The PDK used here is ASAP7 with modified .lib files: the timing, capacitance and power values were changed, while the .lef, .gds and wire RC files are unchanged. All results below are for the modified .lib, and differ from what the original PDK gives.

**src/rtl/mem_ctrl_pkg.sv**
```systemverilog
// Shared constants for the memory clear controller: FSM state encoding and
// default geometry of the memory it sits in front of.
package mem_ctrl_pkg;

  localparam logic [1:0] ST_IDLE = 2'd0;
  localparam logic [1:0] ST_FILL = 2'd1;
  localparam logic [1:0] ST_DONE = 2'd2;

  localparam int DEF_DEPTH  = 64;
  localparam int DEF_ADDR_W = 6;
  localparam int DEF_DATA_W = 8;

endpackage

```
**src/rtl/mem_clear_addr_cnt.sv**
```systemverilog
// Fill address pointer: clearable up-counter that stops at DEPTH-1 and flags
// the last address of the pass.
module mem_clear_addr_cnt
  import mem_ctrl_pkg::*;
#(
  parameter int DEPTH  = DEF_DEPTH,
  parameter int ADDR_W = DEF_ADDR_W
) (
  input  logic              clk,
  input  logic              rst,
  input  logic              clr_i,
  input  logic              en_i,
  output logic [ADDR_W-1:0] cnt_o,
  output logic              last_o
);

  localparam logic [ADDR_W-1:0] LAST_ADDR = ADDR_W'(DEPTH - 1);

  logic [ADDR_W-1:0] cnt_q;
  logic [ADDR_W-1:0] cnt_d;

  assign cnt_o  = cnt_q;
  assign last_o = (cnt_q == LAST_ADDR);

  // Holding at the last address keeps the pointer inside the memory even
  // when DEPTH is not a power of two.
  always_comb begin
    cnt_d = cnt_q;
    if (clr_i) begin
      cnt_d = '0;
    end else if (en_i && !last_o) begin
      cnt_d = cnt_q + 1'b1;
    end
  end

  always_ff @(posedge clk or posedge rst) begin
    if (rst) begin
      cnt_q <= '0;
    end else begin
      cnt_q <= cnt_d;
    end
  end

endmodule

```
**src/rtl/mem_clear_ctrl.sv**
```systemverilog
// Memory fill sequencer: writes a latched value to every word of a
// single-port memory, sharing the write port with a host requester.
module mem_clear_ctrl
  import mem_ctrl_pkg::*;
#(
  parameter int DEPTH  = DEF_DEPTH,
  parameter int ADDR_W = DEF_ADDR_W,
  parameter int DATA_W = DEF_DATA_W
) (
  input  logic              clk,
  input  logic              rst,
  input  logic              start,
  input  logic [DATA_W-1:0] fill_val,
  input  logic              abort,
  input  logic              host_req,
  input  logic              host_we,
  input  logic [ADDR_W-1:0] host_addr,
  input  logic [DATA_W-1:0] host_wdata,
  output logic              host_gnt,
  output logic              busy,
  output logic              done,
  output logic              mem_we,
  output logic [ADDR_W-1:0] mem_addr,
  output logic [DATA_W-1:0] mem_wdata
);

  logic [1:0]        state_q;
  logic [1:0]        state_d;
  logic [DATA_W-1:0] fill_q;
  logic [DATA_W-1:0] fill_d;
  logic [ADDR_W-1:0] ptr;
  logic              ptr_last;
  logic              accept_start;

  assign accept_start = (state_q == ST_IDLE) && start;

  mem_clear_addr_cnt #(
    .DEPTH  (DEPTH),
    .ADDR_W (ADDR_W)
  ) u_addr_cnt (
    .clk    (clk),
    .rst    (rst),
    .clr_i  (accept_start),
    .en_i   (state_q == ST_FILL),
    .cnt_o  (ptr),
    .last_o (ptr_last)
  );

  always_ff @(posedge clk or posedge rst) begin
    if (rst) begin
      state_q <= ST_IDLE;
      fill_q  <= '0;
    end else begin
      state_q <= state_d;
      fill_q  <= fill_d;
    end
  end

  // Abort outranks both the last-word transition and any start seen in FILL.
  always_comb begin
    state_d = state_q;
    fill_d  = fill_q;
    case (state_q)
      ST_IDLE: begin
        if (start) begin
          state_d = ST_FILL;
          fill_d  = fill_val;
        end
      end
      ST_FILL: begin
        if (abort) begin
          state_d = ST_IDLE;
        end else if (ptr_last) begin
          state_d = ST_DONE;
        end
      end
      ST_DONE: state_d = ST_IDLE;
      default: state_d = ST_IDLE;
    endcase
  end

  always_comb begin
    busy      = 1'b0;
    done      = 1'b0;
    host_gnt  = host_req;
    mem_we    = host_req & host_we;
    mem_addr  = host_addr;
    mem_wdata = host_wdata;
    case (state_q)
      ST_FILL: begin
        busy      = 1'b1;
        host_gnt  = 1'b0;
        mem_we    = ~abort;
        mem_addr  = ptr;
        mem_wdata = fill_q;
      end
      ST_DONE: begin
        done      = 1'b1;
        host_gnt  = 1'b0;
        mem_we    = 1'b0;
        mem_addr  = ptr;
        mem_wdata = fill_q;
      end
      default: ;
    endcase
  end

endmodule

```
**config.mk**
```make
export PLATFORM = asap7
export DESIGN_NAME = mem_clear_ctrl
export DESIGN_NICKNAME = d
export VERILOG_FILES = /design/src/rtl/mem_ctrl_pkg.sv /design/src/rtl/mem_clear_addr_cnt.sv /design/src/rtl/mem_clear_ctrl.sv
export SDC_FILE = /design/constraint.sdc
export NUM_CORES = 1
export LEC_CHECK = 0
export ABC_AREA = 0
export BC_NLDM_LIB_FILES = /design/modified/asap7sc7p5t_AO_RVT_FF_nldm_211120.lib /design/modified/asap7sc7p5t_INVBUF_RVT_FF_nldm_220122.lib /design/modified/asap7sc7p5t_OA_RVT_FF_nldm_211120.lib /design/modified/asap7sc7p5t_SIMPLE_RVT_FF_nldm_211120.lib /design/modified/asap7sc7p5t_SEQ_RVT_FF_nldm_220123.lib
export BUFFER_PORTS_ARGS = -buffer_cell BUFx2_ASAP7_75t_R
export CAP_MARGIN = 20
export CELL_PAD_IN_SITES_DETAIL_PLACEMENT = 1
export CELL_PAD_IN_SITES_GLOBAL_PLACEMENT = 2
export CORE_MARGIN = 0.75
export CORE_UTILIZATION = 30
export CORNER = BC
export CTS_CLUSTER_DIAMETER = 30
export DETAILED_ROUTE_END_ITERATION = 12
export GPL_ROUTABILITY_DRIVEN = 0
export PLACE_DENSITY = 0.85
export REMOVE_ABC_BUFFERS = 1
export SYNTH_ARGS = -nofsm -noshare
export SYNTH_HDL_FRONTEND = slang
export SYNTH_SLANG_ARGS = --single-unit
export TNS_END_PERCENT = 5
```
**constraint.sdc**
```tcl
# times in ps, capacitances in fF
create_clock -name clk -period 260 [get_ports clk]
set_clock_uncertainty 20 [all_clocks]
set_input_delay 26 -clock clk [delete_from_list [all_inputs] [get_ports clk]]
set_output_delay 26 -clock clk [all_outputs]
set_load 10 [all_outputs]
```
**asap7_excerpts/config.mk**
```make
# From asap7/config.mk (excerpt)
# A value set with ?= is a default, which the design's own settings replace.
export DONT_USE_CELLS          = *x1p*_ASAP7* *xp*_ASAP7*
export DONT_USE_CELLS          += SDF* ICG*
export IO_PLACER_H             ?= M4
export IO_PLACER_V             ?= M5
export MIN_ROUTING_LAYER       ?= M2
export MIN_CLK_ROUTING_LAYER   ?= M4
export MAX_ROUTING_LAYER       ?= M7
```
**asap7_excerpts/tech.lef**
```lef
# From asap7/lef/asap7_tech_1x_201209.lef (excerpt)
LAYER M1
  TYPE ROUTING ;
  DIRECTION VERTICAL ;
  PITCH 0.036 ;
  WIDTH 0.018 ;
END M1
LAYER M2
  TYPE ROUTING ;
  DIRECTION HORIZONTAL ;
  WIDTH 0.018 ;
  PITCH 0.045 0.036 ;
END M2
LAYER M3
  TYPE ROUTING ;
  DIRECTION VERTICAL ;
  PITCH 0.036 ;
  WIDTH 0.018 ;
END M3
LAYER M4
  TYPE ROUTING ;
  DIRECTION HORIZONTAL ;
  PITCH 0.048 ;
  WIDTH 0.024 ;
END M4
LAYER M5
  TYPE ROUTING ;
  DIRECTION VERTICAL ;
  PITCH 0.048 ;
  WIDTH 0.024 ;
END M5
LAYER M6
  TYPE ROUTING ;
  DIRECTION HORIZONTAL ;
  PITCH 0.064 ;
  WIDTH 0.032 ;
END M6
LAYER M7
  TYPE ROUTING ;
  DIRECTION VERTICAL ;
  PITCH 0.064 ;
  WIDTH 0.032 ;
  TYPE ROUTING ;
  DIRECTION VERTICAL ;
END M7
# From asap7/lef/asap7sc7p5t_28_R_1x_220121a.lef (excerpt)
SITE asap7sc7p5t
  CLASS CORE ;
  SIZE 0.054 BY 0.270 ;
END asap7sc7p5t
```
**asap7_excerpts/setRC.tcl**
```tcl
# From asap7/setRC.tcl (excerpt)
# Resistance in kohm and capacitance in fF, per um of wire. Final timing uses extracted values instead.
set_layer_rc -layer M2 -resistance 4.62311E-02 -capacitance 1.84542E-01
set_layer_rc -layer M3 -resistance 3.63251E-02 -capacitance 1.53955E-01
set_layer_rc -layer M4 -resistance 2.03083E-02 -capacitance 1.89434E-01
set_layer_rc -layer M5 -resistance 1.93005E-02 -capacitance 1.71593E-01
set_layer_rc -layer M6 -resistance 1.18619E-02 -capacitance 1.76146E-01
set_layer_rc -layer M7 -resistance 1.25311E-02 -capacitance 1.47030E-01
set_wire_rc -signal -resistance 3.23151E-02 -capacitance 1.73323E-01
set_wire_rc -clock -resistance 5.13971E-02 -capacitance 1.44549E-01
```
**asap7_excerpts/modified/cells.lib**
```liberty
/* modified .lib (not the original values) */
/* Excerpt of the modified library that the flow read. Cells: for some kinds of gate, the type with
   the most total area after synthesis of run 1. It also covers part of the worst setup path after
   synthesis of run 1. Delay tables are given for some arcs of that path, cut to the rows and
   columns near its slews and loads. The other tables are samples, cut to their first index points.
   All files have the units and conditions of the first. Other cells, attributes and tables are
   omitted. */
/* /design/modified/asap7sc7p5t_AO_RVT_FF_nldm_211120.lib (modified) */
library (asap7sc7p5t_AO_RVT_FF_nldm_211120) {
  delay_model : table_lookup;
  capacitive_load_unit (1,ff);
  leakage_power_unit : "1pW";
  time_unit : "1ps";
  voltage_unit : "1V";
  nom_voltage : 0.77;
  lu_table_template (delay_template_7x7_x1) {
    variable_1 : input_net_transition;
    variable_2 : total_output_net_capacitance;
  }
  cell (AOI211x1_ASAP7_75t_R) {
    area : 0.17496;
    leakage_power () {
      value : 56.3244;
    }
    pin (Y) {
      direction : output;
      function : "(!A1 * !B * !C) + (!A2 * !B * !C)";
      max_capacitance : 46.08;
      timing () {
        related_pin : "A1";
        timing_sense : negative_unate;
        timing_type : combinational;
        cell_rise (delay_template_7x7_x1) {
          index_1 ("5, 10");
          index_2 ("0.72, 1.44");
          values ( \
            "10.5893, 13.6203", \
            "11.7451, 14.7901" \
          );
        }
      }
    }
    pin (A1) {
      direction : input;
      capacitance : 0.998189;
      rise_capacitance : 0.988739;
      fall_capacitance : 0.998189;
    }
    pin (A2) {
      direction : input;
      capacitance : 1.08673;
      rise_capacitance : 1.06949;
      fall_capacitance : 1.08673;
    }
    pin (B) {
      direction : input;
      capacitance : 1.06283;
      rise_capacitance : 1.04505;
      fall_capacitance : 1.06283;
    }
    pin (C) {
      direction : input;
      capacitance : 1.15505;
      rise_capacitance : 1.15505;
      fall_capacitance : 1.15325;
    }
  }
}
/* /design/modified/asap7sc7p5t_INVBUF_RVT_FF_nldm_220122.lib (modified) */
library (asap7sc7p5t_INVBUF_RVT_FF_nldm_211120) {
  lu_table_template (delay_template_7x7_x1) {
    variable_1 : input_net_transition;
    variable_2 : total_output_net_capacitance;
  }
  cell (BUFx3_ASAP7_75t_R) {
    area : 0.08748;
    leakage_power () {
      value : 168.3;
    }
    pin (Y) {
      direction : output;
      function : "A";
      max_capacitance : 92.16;
      timing () {
        related_pin : "A";
        timing_sense : positive_unate;
        timing_type : combinational;
        cell_rise (delay_template_7x7_x1) {
          index_1 ("10, 20, 40");
          index_2 ("5.76, 11.52");
          values ( \
            "23.1404, 30.0927", \
            "26.7167, 33.6126", \
            "31.5193, 38.5361" \
          );
        }
      }
    }
    pin (A) {
      direction : input;
      capacitance : 0.894632;
      rise_capacitance : 0.894442;
      fall_capacitance : 0.894632;
    }
  }
  cell (INVx1_ASAP7_75t_R) {
    area : 0.04374;
    leakage_power () {
      value : 27.3976;
    }
    pin (Y) {
      direction : output;
      function : "!A";
      max_capacitance : 46.08;
      timing () {
        related_pin : "A";
        timing_sense : negative_unate;
        timing_type : combinational;
        cell_rise (delay_template_7x7_x1) {
          index_1 ("5, 10, 20");
          index_2 ("0.72, 1.44, 2.88");
          values ( \
            "6.94988, 9.59248, 14.7671", \
            "8.92764, 11.8428, 16.9941", \
            "11.7266, 15.5987, 21.7003" \
          );
        }
      }
    }
    pin (A) {
      direction : input;
      capacitance : 0.752088;
      rise_capacitance : 0.752046;
      fall_capacitance : 0.752088;
    }
  }
}
/* /design/modified/asap7sc7p5t_OA_RVT_FF_nldm_211120.lib (modified) */
library (asap7sc7p5t_OA_RVT_FF_nldm_211120) {
  lu_table_template (delay_template_7x7_x1) {
    variable_1 : input_net_transition;
    variable_2 : total_output_net_capacitance;
  }
  power_lut_template (power_template_7x7_x1) {
    variable_1 : input_transition_time;
    variable_2 : total_output_net_capacitance;
  }
  cell (OA21x2_ASAP7_75t_R) {
    area : 0.10206;
    leakage_power () {
      value : 124.313;
    }
    pin (Y) {
      direction : output;
      function : "(A1 * B) + (A2 * B)";
      max_capacitance : 92.16;
      timing () {
        related_pin : "A2";
        timing_sense : positive_unate;
        timing_type : combinational;
        cell_rise (delay_template_7x7_x1) {
          index_1 ("10, 20, 40");
          index_2 ("5.76, 11.52");
          values ( \
            "28.9022, 38.6808", \
            "32.2497, 42.0232", \
            "37.0028, 46.9363" \
          );
        }
      }
      internal_power () {
        related_pin : "B";
        when : "(!A1 * A2)";
        rise_power (power_template_7x7_x1) {
          index_1 ("5, 10");
          index_2 ("1.44, 2.88, 5.76");
          values ( \
            "0.285219, 0.298418, 0.313127", \
            "0.277469, 0.289792, 0.305282" \
          );
        }
      }
    }
    pin (A1) {
      direction : input;
      capacitance : 0.636908;
      rise_capacitance : 0.628424;
      fall_capacitance : 0.636908;
    }
    pin (A2) {
      direction : input;
      capacitance : 0.667945;
      rise_capacitance : 0.667945;
      fall_capacitance : 0.667874;
    }
    pin (B) {
      direction : input;
      capacitance : 0.655411;
      rise_capacitance : 0.655411;
      fall_capacitance : 0.64813;
    }
  }
}
/* /design/modified/asap7sc7p5t_SIMPLE_RVT_FF_nldm_211120.lib (modified) */
library (asap7sc7p5t_SIMPLE_RVT_FF_nldm_250407) {
  lu_table_template (delay_template_7x7) {
    variable_1 : input_net_transition;
    variable_2 : total_output_net_capacitance;
  }
  power_lut_template (power_template_7x7) {
    variable_1 : input_transition_time;
    variable_2 : total_output_net_capacitance;
  }
  cell (AND3x1_ASAP7_75t_R) {
    area : 0.08748;
    cell_leakage_power : 92.2097;
    leakage_power () {
      value : 92.2097;
    }
    pin (Y) {
      direction : output;
      function : "(A * B * C)";
      max_capacitance : 46.08;
      timing () {
        related_pin : "A";
        timing_sense : positive_unate;
        timing_type : combinational;
        cell_rise (delay_template_7x7) {
          index_1 ("5, 10, 20");
          index_2 ("0.72, 1.44, 2.88");
          values ( \
            "16.5154, 19.1996, 23.783", \
            "17.8321, 20.5013, 25.0776", \
            "20.442, 23.1253, 27.716" \
          );
        }
      }
    }
    pin (A) {
      direction : input;
      capacitance : 0.640256;
      rise_capacitance : 0.639374;
      fall_capacitance : 0.640256;
    }
    pin (B) {
      direction : input;
      capacitance : 0.600198;
      rise_capacitance : 0.600198;
      fall_capacitance : 0.58925;
    }
    pin (C) {
      direction : input;
      capacitance : 0.632509;
      rise_capacitance : 0.632509;
      fall_capacitance : 0.620808;
    }
  }
  cell (NAND2x1_ASAP7_75t_R) {
    area : 0.08748;
    cell_leakage_power : 101.502;
    leakage_power () {
      value : 101.502;
    }
    pin (Y) {
      direction : output;
      function : "(!A) + (!B)";
      max_capacitance : 46.08;
      timing () {
        related_pin : "A";
        timing_sense : negative_unate;
        timing_type : combinational;
        cell_rise (delay_template_7x7) {
          index_1 ("5, 10");
          index_2 ("0.72, 1.44, 2.88");
          values ( \
            "11.1671, 14.0504, 19.655", \
            "13.5273, 16.4278, 22.0706" \
          );
        }
      }
      internal_power () {
        related_pin : "B";
        rise_power (power_template_7x7) {
          index_1 ("5, 10, 20");
          index_2 ("0.72, 1.44");
          values ( \
            "0.240863, 0.263341", \
            "0.219681, 0.239183", \
            "0.212193, 0.223859" \
          );
        }
      }
    }
    pin (A) {
      direction : input;
      capacitance : 1.17609;
      rise_capacitance : 1.17609;
      fall_capacitance : 1.13939;
    }
    pin (B) {
      direction : input;
      capacitance : 1.1778;
      rise_capacitance : 1.17604;
      fall_capacitance : 1.1778;
    }
  }
  cell (NOR2x1_ASAP7_75t_R) {
    area : 0.08748;
    cell_leakage_power : 63.7633;
    leakage_power () {
      value : 63.7633;
    }
    pin (Y) {
      direction : output;
      function : "(!A * !B)";
      max_capacitance : 46.08;
      timing () {
        related_pin : "A";
        timing_sense : negative_unate;
        timing_type : combinational;
        cell_rise (delay_template_7x7) {
          index_1 ("5, 10");
          index_2 ("0.72, 1.44");
          values ( \
            "7.13901, 9.12662", \
            "8.42133, 10.4724" \
          );
        }
      }
    }
    pin (A) {
      direction : input;
      capacitance : 1.26375;
      rise_capacitance : 1.22119;
      fall_capacitance : 1.26375;
    }
    pin (B) {
      direction : input;
      capacitance : 1.28086;
      rise_capacitance : 1.28086;
      fall_capacitance : 1.27859;
    }
  }
  cell (OR4x1_ASAP7_75t_R) {
    area : 0.10206;
    cell_leakage_power : 73.0704;
    leakage_power () {
      value : 73.0704;
    }
    pin (Y) {
      direction : output;
      function : "(A) + (B) + (C) + (D)";
      max_capacitance : 46.08;
      timing () {
        related_pin : "A";
        timing_sense : positive_unate;
        timing_type : combinational;
        cell_rise (delay_template_7x7) {
          index_1 ("5, 10");
          index_2 ("0.72, 1.44, 2.88");
          values ( \
            "15.4057, 18.5866, 24.5521", \
            "17.6069, 20.7916, 26.7745" \
          );
        }
      }
    }
    pin (A) {
      direction : input;
      capacitance : 0.709484;
      rise_capacitance : 0.709484;
      fall_capacitance : 0.70781;
    }
    pin (B) {
      direction : input;
      capacitance : 0.662737;
      rise_capacitance : 0.650316;
      fall_capacitance : 0.662737;
    }
    pin (C) {
      direction : input;
      capacitance : 0.661321;
      rise_capacitance : 0.647639;
      fall_capacitance : 0.661321;
    }
    pin (D) {
      direction : input;
      capacitance : 0.680878;
      rise_capacitance : 0.666004;
      fall_capacitance : 0.680878;
    }
  }
  cell (TIEHIx1_ASAP7_75t_R) {
    area : 0.04374;
    cell_leakage_power : 0.985924;
    leakage_power () {
      value : 0.985924;
    }
    pin (H) {
      direction : output;
      function : "1";
    }
  }
  cell (XNOR2x2_ASAP7_75t_R) {
    area : 0.16038;
    cell_leakage_power : 132.754;
    leakage_power () {
      value : 132.754;
    }
    pin (Y) {
      direction : output;
      function : "(A * B) + (!A * !B)";
      max_capacitance : 92.16;
    }
    pin (A) {
      direction : input;
      capacitance : 1.30951;
      rise_capacitance : 1.30175;
      fall_capacitance : 1.30951;
    }
    pin (B) {
      direction : input;
      capacitance : 1.22735;
      rise_capacitance : 1.22735;
      fall_capacitance : 1.11104;
    }
  }
  cell (XOR2x2_ASAP7_75t_R) {
    area : 0.16038;
    pin (Y) {
      direction : output;
      function : "(A * !B) + (!A * B)";
      max_capacitance : 92.16;
      timing () {
        related_pin : "A";
        timing_sense : non_unate;
        timing_type : combinational;
        cell_rise (delay_template_7x7) {
          index_1 ("10, 20, 40");
          index_2 ("1.44, 2.88");
          values ( \
            "34.6969, 38.354", \
            "38.301, 41.9612", \
            "43.6302, 47.2614" \
          );
        }
      }
    }
    pin (A) {
      direction : input;
      capacitance : 1.20495;
      rise_capacitance : 1.11165;
      fall_capacitance : 1.20495;
    }
    pin (B) {
      direction : input;
      capacitance : 1.30891;
      rise_capacitance : 1.30891;
      fall_capacitance : 1.30099;
    }
  }
}
/* /design/modified/asap7sc7p5t_SEQ_RVT_FF_nldm_220123.lib (modified) */
library (asap7sc7p5t_SEQ_RVT_FF_nldm_220123) {
  lu_table_template (delay_template_7x7) {
    variable_1 : input_net_transition;
    variable_2 : total_output_net_capacitance;
  }
  power_lut_template (passive_power_template_7x1) {
    variable_1 : input_transition_time;
  }
  cell (DFFASRHQNx1_ASAP7_75t_R) {
    area : 0.37908;
    leakage_power () {
      value : 167.79;
    }
    pin (QN) {
      direction : output;
      function : "IQN";
      max_capacitance : 46.08;
      timing () {
        related_pin : "CLK";
        timing_sense : non_unate;
        timing_type : rising_edge;
        cell_fall (delay_template_7x7) {
          index_1 ("5, 10");
          index_2 ("1.44, 2.88, 5.76, 11.52");
          values ( \
            "35.9922, 41.6134, 50.187, 64.0139", \
            "37.3603, 42.9821, 51.5532, 65.3795" \
          );
        }
      }
    }
    pin (CLK) {
      direction : input;
      capacitance : 0.598751;
      rise_capacitance : 0.598751;
      fall_capacitance : 0.59852;
      internal_power () {
        when : "(!D * !RESETN * !SETN * !QN)";
        rise_power (passive_power_template_7x1) {
          index_1 ("5, 10");
          values ( \
            "0.44154, 0.435151" \
          );
        }
      }
    }
    pin (D) {
      direction : input;
      capacitance : 0.741881;
      rise_capacitance : 0.741881;
      fall_capacitance : 0.738408;
    }
    pin (RESETN) {
      direction : input;
      capacitance : 0.955462;
      rise_capacitance : 0.955462;
      fall_capacitance : 0.952361;
    }
    pin (SETN) {
      direction : input;
      capacitance : 1.38571;
      rise_capacitance : 1.38291;
      fall_capacitance : 1.38571;
    }
    ff (IQN,IQNN) {
      clear : "!SETN";
      clocked_on : "CLK";
      next_state : "!D";
      preset : "!RESETN";
    }
  }
}
```
Results with the modified .lib:
## The excerpt's cells in the synthesized netlist of run 1

Cells by type:

| library cell | count | total area (µm²) |
|---|---|---|
| DFFASRHQNx1 | 16 | 6.065 |
| OA21x2 | 22 | 2.245 |
| NAND2x1 | 22 | 1.925 |
| AND3x1 | 4 | 0.350 |
| AOI211x1 | 2 | 0.350 |
| INVx1 | 8 | 0.350 |
| NOR2x1 | 4 | 0.350 |
| OR4x1 | 3 | 0.306 |
| BUFx3 | 3 | 0.262 |
| XNOR2x2 | 1 | 0.160 |
| XOR2x2 | 1 | 0.160 |
| TIEHIx1 | 1 | 0.044 |
| types not in the excerpt (15) | 25 | 2.960 |
| total | 112 | 15.528 |

## Worst setup path after synthesis of run 1, arc by arc

OpenSTA, ideal clock, no wires.

- Kind: reg2out
- Launch clock arrival: 0.0 ps

Arc by arc:

| library cell | arc | edge in and out | input transition (ps) | load capacitance (fF) | cell delay (ps) |
|---|---|---|---|---|---|
| DFFASRHQNx1 | CLK -> QN | rise -> fall | 0.0 | 5.25 | 47.3 |
| XOR2x2 | A -> Y | fall -> rise | 33.9 | 1.64 | 42.5 |
| BUFx3 | A -> Y | rise -> rise | 13.8 | 11.48 | 31.4 |
| BUFx3 | A -> Y | rise -> rise | 34.0 | 7.29 | 31.9 |
| OA21x2 | A2 -> Y | rise -> rise | 23.9 | 10.00 | 40.4 |

- Arrival time: 193.5 ps
- Required time: 214.0 ps
- Slack: 20.5 ps

Results with the modified .lib:
==> results of run 1 <==
## tightest hold or removal path, delay by kind of cell
| family | cells | cell delay, ps |
|---|---|---|
| buf+inv | 3 | 39 |
| simple gates | 1 | 13 |
## power groups by stage
stage	Combinational, mW	Clock (mW)	Sequential, mW
2_1_floorplan	0.168	0	0.155
3_3_place_gp	0.226	0	0.154
3_5_place_dp	0.229	0	0.155
4_1_cts	0.291	0.0548	0.152
5_1_grt	0.300	0.0582	0.154
6_report	0.292	0.0549	0.152
## registers in the layout, summed over array words and instances, names as in the netlist
| register | count |
|---|---|
| fill_q | 8 |
| state_q | 2 |
| u_addr_cnt.cnt_o | 6 |
## final cells by class
cell class / count / area [um^2] / share of cell area
tie: 16 / 0.700 / 0.0292
timing repair buffer: 69 / 6.58 / 0.274
clock buffer: 3 / 0.219 / 0.00913
multi-input combinational: 80 / 8.46 / 0.353
sequential: 16 / 6.07 / 0.253
tap: 52 / 1.52 / 0.0633
inverter: 9 / 0.423 / 0.0177
## what timing repair did
item                                    in CTS  in global routing
gates cloned                                 2                  0
gates resized for setup                     53                  1
endpoints found under the setup margin      17                 17
pin swaps                                    1                  0
hold buffers                                17                  0
endpoints found under the hold margin       10                  0
setup buffers                                0                  0
## layer usage
| layer | part of all wire | vias to the layer above | global-route usage |
|---|---|---|---|
| M1 | - | 529 | - |
| M2 | 0.40 | 702 | 0.143 |
| M3 | 0.52 | 56 | 0.146 |
| M4 | 0.062 | 18 | 0.0233 |
| M5 | 0.021 | 0 | 0.0131 |
| M6 | 0 | 0 | 0 |
| M7 | 0 | - | 0 |
## synthesized netlist by cell type, drive strengths merged
cell type / number / share of area
OA211: 3 / 0.023
AND4: 2 / 0.013
AOI211: 2 / 0.023
OR4: 5 / 0.035
AO22: 1 / 0.0085
INV: 9 / 0.026
AO21: 1 / 0.0056
NAND2: 22 / 0.12
AND5: 1 / 0.0075
OR2: 2 / 0.011
OAI21: 2 / 0.015
OA21: 22 / 0.14
NOR2: 4 / 0.023
TIEHI: 1 / 0.0028
DFFASRHQN: 16 / 0.39
OA31: 2 / 0.028
OR3: 1 / 0.0056
NAND3: 1 / 0.019
XNOR2: 1 / 0.010
AND3: 4 / 0.023
AND2: 3 / 0.017
BUF: 6 / 0.036
XOR2: 1 / 0.010
## cells by family (layout without fill, tap and decap cells)
| logic type | after synthesis | in the layout | share of synthesized area |
|---|---|---|---|
| DFF | 16 | 16 | 0.391 |
| other | 1 | 16 | 0.00282 |
| buffers and inverters | 15 | 81 | 0.0620 |
| xor gates and xnor gates | 2 | 2 | 0.0207 |
| AOI/OAI and AO/OA | 33 | 33 | 0.247 |
| and+or+nand+nor | 45 | 45 | 0.277 |
## stage by stage
step           power [mW]  utilization  hold slack, ps  cells
2_1_floorplan       0.324            -            15.2    121
5_1_grt             0.512        0.475            1.34    245
3_3_place_gp        0.380        0.415            29.2    223
3_5_place_dp        0.384        0.415            30.5    223
4_1_cts             0.498        0.475           0.542    245
6_report            0.498        0.475           0.855    245
## worst min-delay path by stage
stage                                          startpoint  cells past startpoint  slack, ps                               to
after CTS                                           abort                      4        0.5           state_q[1]$_DFFE_PP0P_
final                                               abort                      4        0.9           state_q[1]$_DFFE_PP0P_
after global routing                                abort                      4          1           state_q[1]$_DFFE_PP0P_
after floorplan                                     abort                      2         15           state_q[1]$_DFFE_PP0P_
after global placement    u_addr_cnt.cnt_o[5]$_DFFE_PP0P_                      1         29  u_addr_cnt.cnt_o[5]$_DFFE_PP0P_
after detailed placement  u_addr_cnt.cnt_o[5]$_DFFE_PP0P_                      1         30  u_addr_cnt.cnt_o[5]$_DFFE_PP0P_
==> results.ini, run 1 <==
[timing]
fin_crit_ps=275
setup_ws_ps=-15.4
relSlewSlack=0.529
tightestPinTransition_ps=151
tns_ps=-204
fin_crit_sh=1.06
drv_slew=0
rsz0062_at_grt=yes
fmax_mhz=3630
setup_violations=17
hold_viol_final=0

[placed_design]
hpwl_um=283
dp_slack_ps=25.2
dpl_cell_area_um2=20.9
io_buffers=45

[pwr]
combPwrFrac=0.585
pwr-share-seq=0.304
power.leakage_nw=15.5
vdd_drop_max_mv=3.13
swShare=0.387
clkPwrFrac=0.110
intPower_mw=0.305
pwr_density_cell_mw_per_mm2=20800
p_sw_mw=0.193

[cells_and_area]
syn_to_final_growth_pct=54.3
mostFrequentLayoutCell=BUFx2
fillCellCount=360
n_antenna_cell=0
layout-drive-gt1-share=0.570
nets=223
stdcell_area_um2=24.0
final_cell_mix=48 x BUFx2, 22 x NAND2x1, 22 x OA21x2

[floorplan]
placement_rows=26
die_area_um2=75.6
fp.coreArea_um2=50.4
die_y_um=8.69
io_pins=46
start_util=0.308
die_w_um=8.69

[synthesis]
seq_area_frac_synth=0.391
yosysUniqueCellTypes=27
ys_ff_latch=16
yosys_warnings=1
synth.avg_cell_area_um2=0.139
synthCells=112
syn_area_um2=15.5

[worst_setup_path]
critPathKind=flip-flop to primary output
cp_common_cell=BUFx6f
end_kind=primary output
max_stage_delay_ps=53
rr_worst_depth=3
path_delay_family=XOR/XNOR gates
r2r-start=u_addr_cnt.cnt_o[0]$_DFFE_PP0P_
cp_max_fo=7
cp_cell_sequence=XOR2x2 > BUFx6f > NAND2x1 > OA21x2 > BUFx6f
cp_slowest_cell=XOR2x2
cp-endpoint=mem_addr[0]
r2r-end=u_addr_cnt.cnt_o[3]$_DFFE_PP0P_
crit_start=state_q[0]$_DFFE_PP0P_
reg2reg_slack_ps=28
startpoint_type=flip-flop
cp.arrival_ps=229
cp_data_required_time_ps=214
path_depth=5
worst-path-buf-inv=2

[global_route]
grt_pass1_wl_um=664
grt_usage=0.0677
gr-total-overflow=0
grt_max_degree=18
grt_pass1_vias=1398

[run_status]
violations=negative setup slack
run_status=finished with violations

[clock_tree]
insertion_delay_ps=44
clockBufferDepth=2
clk_pin_slew_worst_paths_ps=28
cts_root_buf=BUFx2
cts_buffers=3
cts_max_level=1
cts_tree=done
cts_sinks=16

[drt]
drcViolationCount=0
vias_per_cell=5.33
wl_m4_um=24
firstDrtPassIters=3
wl_m2_um=154
initialDrtViolationCount=10
ant_nets=0
wl_m3_um=200
wl_um=388
num_vias=1305
drt-wirelength-per-cell_um=1.58

[job]
maxCapViolations=0

[worst_hold_path]
hp-class=primary input to flip-flop

No activity file was read; power rests on OpenSTA's default activity.
==> run 2, diff against run 1 <==
==> constraint.sdc (replaced) <==
# times in ps, capacitances in fF
create_clock -name clk -period 260 [get_ports clk]
set_clock_uncertainty 20 [all_clocks]
set_input_delay 39 -clock clk [delete_from_list [all_inputs] [get_ports clk]]
set_output_delay 39 -clock clk [all_outputs]
set_load 10 [all_outputs]
Results with the modified .lib:
==> results.ini, run 2 (synthesized netlist as in run 1, its figures left out) <==
[global_route]
grt_pass1_wl_um=626  ; -5.7%
grt_max_degree=18  ; unchanged
grt_util_m2=0.142  ; -0.000349
grt_usage=0.0641  ; -0.00356
gr-total-overflow=0  ; unchanged
busiest_layer=M2
grt_pass1_vias=1337  ; -4.4%
grtUsagem4=0.0243  ; +0.00108
grtUsagem3=0.128  ; -0.0183

[cells_and_area]
syn_to_final_growth_pct=51.2
mostFrequentLayoutCell=BUFx2
final_cell_mix=39 x BUFx2, 22 x NAND2x1, 22 x OA21x2
layout-drive-gt1-share=0.566  ; -0.00381
n_antenna_cell=0  ; unchanged
stdcell_area_um2=23.5  ; -2.0%
nets=218  ; -2.2%
largest_register=fill_q
largest_register_ffs=8  ; unchanged

[job]
maxCapViolations=0  ; unchanged

[pwr]
pwr_density_cell_mw_per_mm2=21900  ; +5.4%
vdd_drop_max_mv=3.25  ; +4.1%
clkPwrFrac=0.161  ; +0.051
combPwrFrac=0.545  ; -0.040
intPower_mw=0.322  ; +5.3%
p_sw_mw=0.193  ; about the same
swShare=0.375  ; -0.0120
pwr-share-seq=0.294  ; -0.010
power.leakage_nw=15.0  ; -2.9%

[clock_tree]
cts_buffers=3  ; unchanged
insertion_delay_ps=45  ; about the same
cts_root_buf=BUFx2
cts_max_level=1  ; unchanged
clockBufferDepth=2  ; unchanged
clk_pin_slew_worst_paths_ps=31  ; +3 ps
cts_tree=done
cts_sinks=16  ; unchanged

[timing]
setup_violations=17  ; unchanged
drv_slew=0  ; unchanged
rsz0062_at_grt=yes
tightestPinTransition_ps=156  ; +5.17 ps
setup_ws_ps=-27.9  ; -12.4 ps
fin_crit_sh=1.11  ; +0.0478
hold_viol_final=0  ; unchanged
fin_crit_ps=288  ; +12.4 ps
tns_ps=-416  ; -212 ps
fmax_mhz=3470  ; -4.3%
relSlewSlack=0.513  ; -0.0162

[floorplan]
io_pins=46  ; unchanged
die_y_um=8.69  ; unchanged
die_area_um2=75.6  ; unchanged
placement_rows=26  ; unchanged
die_w_um=8.69  ; unchanged
fp.coreArea_um2=50.4  ; unchanged
start_util=0.308  ; unchanged

[run_status]
run_status=finished with violations
violations=negative setup slack

[drt]
vias_per_cell=5.39  ; +1.1%
ant_nets=0  ; unchanged
num_vias=1298  ; -0.54%
initialDrtViolationCount=21  ; +11
drcViolationCount=0  ; unchanged
firstDrtPassIters=2  ; -1
drt-wirelength-per-cell_um=1.58  ; -0.17%
wl_um=381  ; -1.8%

[worst_hold_path]
hp-class=primary input to flip-flop

[worst_setup_path]
cp_max_fo=6  ; -1
end_kind=primary output
cp.arrival_ps=229  ; about the same
critPathKind=flip-flop to primary output
startpoint_type=flip-flop
cp_data_required_time_ps=201  ; -13 ps

[placed_design]
io_buffers=45  ; unchanged
dpl_cell_area_um2=21.1  ; +0.84%
hpwl_um=286  ; +0.95%

-- run 2: cell count changes in the layout (fill, tap and decap cells not counted) --
cell     delta
BUFx12f     -1
BUFx2       -9
BUFx3       +8
BUFx6f      -3
BUFx8       +1
INVx1       -1
INVx2       +2
INVx3       -1
-- run 2: critical path, cell delays in order (launching register included) --
cell and delay [ps]:
DFFASRHQNx1 46, XOR2x2 45, BUFx6f 28, NAND2x1 14, OA21x2 25, BUFx6f 22
-- run 2: layout make-up --
type | count | area, um^2
clock buffer | 4 | 0.394
tie | 16 | 0.700
multi-input combinational | 80 | 8.46
sequential | 16 | 6.07
tap | 52 | 1.52
fill | 338 | 26.9
inverter | 9 | 0.423
timing repair buffer | 64 | 5.92
-- run 2: repair_timing --
item,in CTS,in global routing
resized for setup,45,3
endpoints found under the hold margin,9,0
endpoints found under the setup margin,17,18
hold buffers,9,0
setup buffers,1,0
pin swaps,1,1
cloned,2,0
-- run 2: through the flow --
stage                util  power, mW  instances  hold WS [ps]  setup WS, ps
floorplan               -      0.324        121          25.1         -27.9
global placement    0.418      0.383        225          29.1          16.0
detailed placement  0.418      0.385        225          29.8          11.4
CTS                 0.464      0.514        241          9.94         -27.7
global route        0.466      0.529        241          8.27         -34.2
finish              0.466      0.514        241          10.5         -27.9
-- run 2: final timing paths --
check	start	endpoint	slack (ps)	cells past startpoint
worst min-delay path	fill_val[4]	fill_q[4]$_DFFE_PP0P_	11	3
worst max-delay path	state_q[0]$_DFFE_PP0P_	mem_addr[0]	-28	5
max in group asynchronous	rst	state_q[1]$_DFFE_PP0P_	178	2
worst max register to register	state_q[0]$_DFFE_PP0P_	fill_q[2]$_DFFE_PP0P_	24	6
min in group asynchronous	rst	fill_q[2]$_DFFE_PP0P_	18	2
worst min register to register	u_addr_cnt.cnt_o[5]$_DFFE_PP0P_	u_addr_cnt.cnt_o[5]$_DFFE_PP0P_	30	1
-- run 2: layer usage --
metal,vias to the layer above,wire [um]
M7,-,0
M6,0,0
M5,0,12
M4,18,40
M3,78,185
M2,682,143
M1,520,-
-- run 2: power groups by stage --
stage / Combinational [mW] / Clock, mW / Sequential (mW)
2_1_floorplan: 0.168 / 0 / 0.155
3_3_place_gp: 0.228 / 0 / 0.154
3_5_place_dp: 0.230 / 0 / 0.155
4_1_cts: 0.280 / 0.0836 / 0.151
5_1_grt: 0.289 / 0.0872 / 0.153
6_report: 0.280 / 0.0829 / 0.151
==> run 3, diff against run 2 <==
Settings changed: SKIP_CTS_REPAIR_TIMING set to 1.
Clock period 260 ps to 275 ps, I/O delays scaled along.
Results with the modified .lib:
==> results.ini, run 3 (synthesized netlist as in run 1, its figures left out) <==
[run_status]
run_status=finished with violations
violations=negative setup slack

[floorplan]
die_w_um=8.69  ; unchanged
die_y_um=8.69  ; unchanged
start_util=0.308  ; unchanged
io_pins=46  ; unchanged
placement_rows=26  ; unchanged
die_area_um2=75.6  ; unchanged
fp.coreArea_um2=50.4  ; unchanged

[clock_tree]
cts_root_buf=BUFx2
cts_sinks=16  ; unchanged
cts_max_level=1  ; unchanged
cts_buffers=3  ; unchanged
clockBufferDepth=2  ; unchanged
cts_tree=done
clk_pin_slew_worst_paths_ps=28  ; -3 ps
insertion_delay_ps=45  ; about the same

[drt]
wl_m3_um=182  ; -1.6%
vias_per_cell=5.53  ; +2.7%
drcViolationCount=0  ; unchanged
drt-wirelength-per-cell_um=1.55  ; -2.1%
wl_m2_um=143  ; unchanged
ant_nets=0  ; unchanged
initialDrtViolationCount=21  ; unchanged
wl_m4_um=21  ; -48%
top_layer_used=M5
num_vias=1294  ; -0.31%
firstDrtPassIters=3  ; +1
wl_um=362  ; -5.0%

[global_route]
gr-total-overflow=0  ; unchanged
grt_pass1_wl_um=571  ; -8.8%
grt_max_degree=30  ; +12
grt_pass1_vias=1285  ; -3.9%
grt_usage=0.0581  ; -0.00601

[pwr]
power.leakage_nw=15.1  ; +0.64%
pwr_density_cell_mw_per_mm2=20000  ; -8.7%
fin_total_pwr_mw=0.466  ; -9.4%
vdd_drop_max_mv=3.13  ; -3.7%

[cells_and_area]
mostFrequentLayoutCell=BUFx2
n_antenna_cell=0  ; unchanged
largest_register_ffs=8  ; unchanged
syn_to_final_growth_pct=50.0
layout-drive-gt1-share=0.577  ; +0.0108
fillCellCount=347  ; +2.7%
layout.cells.non_filler=234  ; -2.9%
largest_register=fill_q
final_cell_mix=40 x BUFx2, 22 x OA21x2, 16 x NAND2x1, 16 x DFFASRHQNx1, 16 x TIEHIx1
nets=212  ; -2.8%

[worst_setup_path]
cp.arrival_ps=242  ; +13 ps
startpoint_type=flip-flop
critPathKind=flip-flop to primary output
cp_max_fo=29  ; +23
cp_data_required_time_ps=214  ; +13 ps
end_kind=primary output

[job]
maxCapViolations=0  ; unchanged

[placed_design]
hpwl_um=261  ; -8.8%
io_buffers=45  ; unchanged
dp.cells=222  ; -1.3%
dp_slack_ps=28.2  ; +16.8 ps

[timing]
rsz0062_at_grt=yes
fin_crit_sh=1.10
hold_viol_final=0  ; unchanged
tns_ps=-328  ; +88.0 ps
drv_slew=0  ; unchanged
tightestPinTransition_ps=151  ; -4.75 ps
relSlewSlack=0.528  ; +0.0149
setup_violations=17  ; unchanged
fmax_mhz=3300
fin_crit_ps=303
setup_ws_ps=-27.7  ; +0.107 ps

[worst_hold_path]
hp-class=primary input to flip-flop

run 3: critical path, stage by stage, from the launching register on:
cell	delay (ps)
DFFASRHQNx1	47
XOR2x2	37
BUFx12f	25
NAND2x1	22
OA21x2	25
BUFx6f	22
run 3: cell type report:
class                      instances  area (um^2)  area share
clock buffer                       3        0.219     0.00939
inverter                           9        0.423      0.0182
multi-input combinational         80         8.81       0.378
sequential                        16         6.07       0.260
tap                               52         1.52      0.0651
tie                               16        0.700      0.0301
timing repair buffer              58         5.55       0.239
run 3: stage by stage:
step / util / instance area (um^2) / hold WS [ps]
2_1_floorplan: - / 15.6 / 25.1
3_3_place_gp: 0.413 / 20.8 / 28.9
3_5_place_dp: 0.413 / 20.8 / 29.1
4_1_cts: 0.418 / 21.1 / -4.48
5_1_grt: 0.462 / 23.3 / 10.4
6_report: 0.462 / 23.3 / 13.6
run 3: layer usage:
layer / track usage / up-vias
M7: 0 / -
M6: 0 / 0
M5: 0.0239 / 0
M4: 0.0211 / 21
M3: 0.116 / 56
M2: 0.122 / 709
M1: - / 508
run 3: report_power, final:
group | switching, mW | leakage [nW] | total, mW | internal, mW
Combinational | 0.129 | 13.4 | 0.267 | 0.138
Clock | 0.0303 | 0.168 | 0.0520 | 0.0217
Sequential | 0.0251 | 1.61 | 0.146 | 0.121
Total | 0.185 | 15.1 | 0.466 | 0.281
run 3: final timing paths:
kind | start | endpoint | slack [ps] | depth (start not counted)
max | state_q[0]$_DFFE_PP0P_ | mem_addr[2] | -28 | 5
max in group asynchronous | rst | state_q[1]$_DFFE_PP0P_ | 193 | 2
max reg2reg | u_addr_cnt.cnt_o[0]$_DFFE_PP0P_ | u_addr_cnt.cnt_o[3]$_DFFE_PP0P_ | 42 | 3
min | fill_val[1] | fill_q[1]$_DFFE_PP0P_ | 14 | 3
min in group asynchronous | rst | fill_q[0]$_DFFE_PP0P_ | 20 | 2
min reg2reg | u_addr_cnt.cnt_o[5]$_DFFE_PP0P_ | u_addr_cnt.cnt_o[5]$_DFFE_PP0P_ | 30 | 1
